### src/rtl/mod8_timer_pkg.sv
// Shared definitions for the mod-8 down timer.
//   timer_state_e : FSM state encoding (StIdle, StRun)
//   DEFAULT_WIDTH : default counter width (3 gives the mod-8 range)
//   max_load()    : largest programmable load value for a given width
//   MAX_LOAD      : max_load() evaluated at DEFAULT_WIDTH
package mod8_timer_pkg;

  typedef enum logic [0:0] {
    StIdle = 1'b0,
    StRun  = 1'b1
  } timer_state_e;

  localparam int unsigned DEFAULT_WIDTH = 3;

  function automatic int unsigned max_load(input int unsigned width);
    return (32'd1 << width) - 32'd1;
  endfunction

  localparam int unsigned MAX_LOAD = max_load(DEFAULT_WIDTH);

endpackage

### src/rtl/dtimer_expiry.sv
// Combinational next-count / expiry decode for the down timer.
// Ports:
//   count      in  WIDTH  current count (never 0 while running)
//   reload_reg in  WIDTH  value captured by the last load
//   mode       in  1      1 = auto-reload on expiry, 0 = one-shot
//   next_count out WIDTH  count after one enabled cycle
//   expire     out 1      current cycle is the expiry cycle (count == 1)
module dtimer_expiry
  import mod8_timer_pkg::*;
#(
  parameter int unsigned WIDTH = DEFAULT_WIDTH
) (
  input  logic [WIDTH-1:0] count,
  input  logic [WIDTH-1:0] reload_reg,
  input  logic             mode,
  output logic [WIDTH-1:0] next_count,
  output logic             expire
);

  always_comb begin
    expire     = (count == WIDTH'(1));
    next_count = count - WIDTH'(1);
    // The final decrement lands on reload_reg or zero, so count never wraps.
    if (expire) begin
      next_count = mode ? reload_reg : '0;
    end
  end

endmodule

### src/rtl/mod8_down_timer.sv
// Loadable down-counter/timer with a one-cycle terminal-count pulse.
// Optional feature: define MOD8_DOWN_TIMER_RELOAD_EN to add the auto_reload
// port; without it the timer is always one-shot.
// Ports:
//   clk         in  1      clock, rising edge
//   rst         in  1      asynchronous active-high reset
//   load        in  1      load strobe, samples load_val (beats en)
//   load_val    in  WIDTH  start / reload value (0 leaves the timer idle)
//   en          in  1      count enable, one decrement per enabled cycle
//   auto_reload in  1      reload on expiry (only with MOD8_DOWN_TIMER_RELOAD_EN)
//   count       out WIDTH  current count, registered
//   tc          out 1      terminal-count pulse, registered, one cycle
//   busy        out 1      high while running
module mod8_down_timer
  import mod8_timer_pkg::*;
#(
  parameter int unsigned WIDTH = DEFAULT_WIDTH
) (
  input  logic             clk,
  input  logic             rst,
  input  logic             load,
  input  logic [WIDTH-1:0] load_val,
  input  logic             en,
`ifdef MOD8_DOWN_TIMER_RELOAD_EN
  input  logic             auto_reload,
`endif
  output logic [WIDTH-1:0] count,
  output logic             tc,
  output logic             busy
);

  timer_state_e     state_q;
  logic [WIDTH-1:0] count_q;
  logic [WIDTH-1:0] reload_q;
  logic             tc_q;

  logic             mode;
  logic [WIDTH-1:0] next_count;
  logic             expire;

`ifdef MOD8_DOWN_TIMER_RELOAD_EN
  assign mode = auto_reload;
`else
  assign mode = 1'b0;
`endif

  dtimer_expiry #(
    .WIDTH(WIDTH)
  ) u_expiry (
    .count      (count_q),
    .reload_reg (reload_q),
    .mode       (mode),
    .next_count (next_count),
    .expire     (expire)
  );

  always_ff @(posedge clk or posedge rst) begin
    if (rst) begin
      state_q  <= StIdle;
      count_q  <= '0;
      reload_q <= '0;
      tc_q     <= 1'b0;
    end else if (load) begin
      // Load wins over a coincident expiry, so no tc pulse on this edge.
      count_q  <= load_val;
      reload_q <= load_val;
      tc_q     <= 1'b0;
      state_q  <= (load_val != '0) ? StRun : StIdle;
    end else begin
      case (state_q)
        StRun: begin
          if (en) begin
            count_q <= next_count;
            tc_q    <= expire;
            if (expire && !mode) begin
              state_q <= StIdle;
            end
          end else begin
            tc_q <= 1'b0;
          end
        end
        default: begin
          tc_q <= 1'b0;
        end
      endcase
    end
  end

  assign count = count_q;
  assign tc    = tc_q;
  assign busy  = (state_q == StRun);

endmodule

### config.mk
export PLATFORM = ihp-sg13g2
export DESIGN_NAME = mod8_down_timer
export DESIGN_NICKNAME = d
export VERILOG_FILES = /design/src/rtl/mod8_timer_pkg.sv /design/src/rtl/dtimer_expiry.sv /design/src/rtl/mod8_down_timer.sv
export SDC_FILE = /design/constraint.sdc
export NUM_CORES = 1
export LEC_CHECK = 0
export BUFFER_PORTS_ARGS = -buffer_cell sg13g2_buf_2
export CAP_MARGIN = 10
export CORE_AREA = 17 17 80 83
export DETAILED_ROUTE_END_ITERATION = 7
export DIE_AREA = 0 0 97 100
export SLEW_MARGIN = 25
export SYNTH_ARGS = -nofsm -noshare
export SYNTH_HDL_FRONTEND = slang
export SYNTH_HIERARCHICAL = 1
export SYNTH_SLANG_ARGS = --single-unit
### constraint.sdc
create_clock -name clk -period 0.8 [get_ports clk]
set_input_delay 0.16 -clock clk [delete_from_list [all_inputs] [get_ports clk]]
set_output_delay 0.16 -clock clk [all_outputs]
set_load 0.03 [all_outputs]
==> key figures <==
Timing
  – Fin crit share: 92.9%
  – Final Setup Violations: 0
  – Max-fanout violation count: 0
  – Final hold viol count: 0
  – Fin crit period: 0.743 ns
  – F_max: between 1 and 1.5 GHz
  – Worst setup margin: 0.0571 ns
  – Slew Viols, Final: 0
  – RSZ-0062 raised after global routing: yes
  – Slew headroom: 91.1%
  – Worst slew pin tran: 0.223 ns
  – Clock skew: 0.00560 ns

GRT
  – Largest net degree at the start of global routing: 9
  – Initial antenna violation count: 0
  – First-pass GRT wire length: roughly 2100 um
  – Vias in the first global route: 370
  – Gr ovfl total: 0
  – Total GRT Usage: approximately 2.2%

Cells and area
  – Final Net Count: 71
  – Antenna diodes: 0
  – Layout cell share with drive strength beyond 1: 28.6%
  – Area Growth Syn to Fin: 22.2%
  – Post-layout util: 25.4%

Clock tree
  – Maximum clock insertion buffer count: 2
  – Worst-Skew Late Latency: 0.15 ns
  – Clock slew at reported path FFs: around 0.050 ns
  – Post-CTS Setup Repair Bufs: 0
  – CTS Hold Bufs: 0
  – TritonCTS Buffers: 3
  – Post-cts resize count: 0
  – Root buffer cell: buf_2
  – # H-tree levels: 1
  – Clk sinks: 8
  – CTS tree: done

Floorplanning
  – Core box area: approximately 0.0038 sq mm
  – Die ar.: ~0.0097 sq mm
  – Die Wd: 97 um
  – Starting Density: 20.8%
  – Num rows: 16
  – Io pins: 12
  – Chip Height: 100 um
  – Tapcells: 0

Synth
  – Count leader, synth: mux2_1
  – Post-synthesis sequential area ratio: 49.9%
  – Register bit total from synthesis: 8
  – Post-Syn Area: ~790 sq um
  – Cells after Synth: between 40 and 50
  – Synth top area share: between 40% and 50%
  – Synth top area cells: dfrbpq_1 (50%), mux2_1 (21%), nor2b_1 (5.8%)
  – Distinct cells, synth: 17
  – Primary FF master, synth: dfrbpq_1
  – Dominant cell type by area after synthesis: dfrbpq_1
  – Post-Syn Area per Cell: 19.2 sq um
  – Synth cell count leaders: mux2_1 (9), dfrbpq_1 (8), nor2b_1 (5)
  – Synthesis Warnings: 4

Placed design
  – DP Worst Slack: 0.0336 ns
  – Port Buffers: 11
  – Placer Congestion: roughly 0.49
  – Post-DP HPWL: approximately 1000 um

Route
  – Detailed-route vias per instance: 5.11
  – DR WL/cell: 21.0 um
  – Post-route ant nets: 0
  – Initial DRC Count: 26
  – Final WL: 1320 um
  – Drt pass-1 iters: 4
  – DR DRC count: 0
  – DR vias: 322

Power
  – Peak supply drop: 5.56 mV
  – PD cells: 1030 mW/mm^2
  – Total power: 0.987 mW
  – Pleak: 179 nW

Hold path
  – Hold WC Path Type: input port to flop
  – Worst Hold Launch: load_val[2]

Critical path
  – Setup crit end kind: flop
  – WP buf/inv: 0
  – CP delay by family, top: multiplexers
  – CP Cell Sequence: nor2b_1 -> a221oi_1 -> mux2_1 -> mux2_1
  – Setup crit start: count[0]
  – Startpoint type of the worst setup path: flop
  – Critical path's largest stage delay: around 0.21 ns
  – Critical path's slowest cell: dfrbpq_2
  – WP data arrival: 0.79 ns
  – Worst EP required: 0.85 ns
  – Crit Path Max Fanout: 6
  – Setup Crit Path Kind: flop to flop
  – Reg2reg start: count[0]
  – Crit path top cell by count: mux2_1

Flow run
  – Total of max-cap violations: 0

Run status
  – Status: finished, final reports clean
kinds of logic (layout without fill, tap and decap cells):
kind of cell	count (synthesis)	count (layout)	share of synthesized area, %
AOI/OAI and AO/OA	4	4	5.77
muxes	9	9	20.8
and+or+nand+nor	16	16	18.2
DFF	8	8	49.9
other	1	3	0.924
buffers and inverters	3	23	4.39
routing by layer:
| metal | up-vias | track usage (%) | routed length, um |
|---|---|---|---|
| Metal5 | - | 0 | 0 |
| Metal4 | 0 | 0 | 2 |
| Metal3 | 2 | 4.03 | 711 |
| Metal2 | 136 | 4.90 | 609 |
| Metal1 | 184 | - | - |
final cells by class:
class	count	area [sq um]
Fill cell	267	2810
Timing Repair Buffer	17	143
Multi-Input combinational cell	29	352
Inverter	2	10.9
Sequential cell	8	397
Clock buffer	4	34.5
Tie cell	3	21.8
final timing paths:
kind                                to  slack [ns]  depth (start not counted)
setup reg to reg              count[2]        0.06                          4
max in group asynchronous  reload_q[1]        0.38                          2
setup / recovery              count[2]        0.06                          4
min in group asynchronous     count[2]        0.39                          2
hold reg to reg                     tc        0.32                          2
hold / removal             reload_q[2]        0.21                          2
power by group:
group          internal [mW]  switching (mW)  total, mW
clock                 0.0879          0.0834      0.172
sequential             0.589          0.0269      0.616
combinational          0.107          0.0932      0.200
cell usage in the layout, fill, tap and decap left out:
cell type,n
dfrbpq_1,5
buf_1,7
a221oi_1,1
buf_2,14
nor2b_1,5
or2_1,1
dfrbpq_2,3
nand2_2,1
mux2_1,9
or3_1,1
a21o_1,1
nand2_1,3
nor2_1,3
o21ai_1,1
tielo,3
nand2b_1,1
inv_1,2
a21oi_1,1
nand3b_1,1
metrics by stage:
step                      instance area [sq um]  instances  TNS, ns  hold WS [ns]
after floorplan                             806         43        0         0.256
after global placement                      889         54        0         0.303
after detailed placement                    889         54        0         0.304
after CTS                                   924         58        0         0.181
after global routing                        960         63  -0.0106         0.204
final                                       960         63        0         0.210
state kept, by name, indices dropped and copies added (netlist names):
signal	flops
count	3
reload_q	3
busy	1
tc	1
Note: power is estimated with default switching activity, not from simulation.
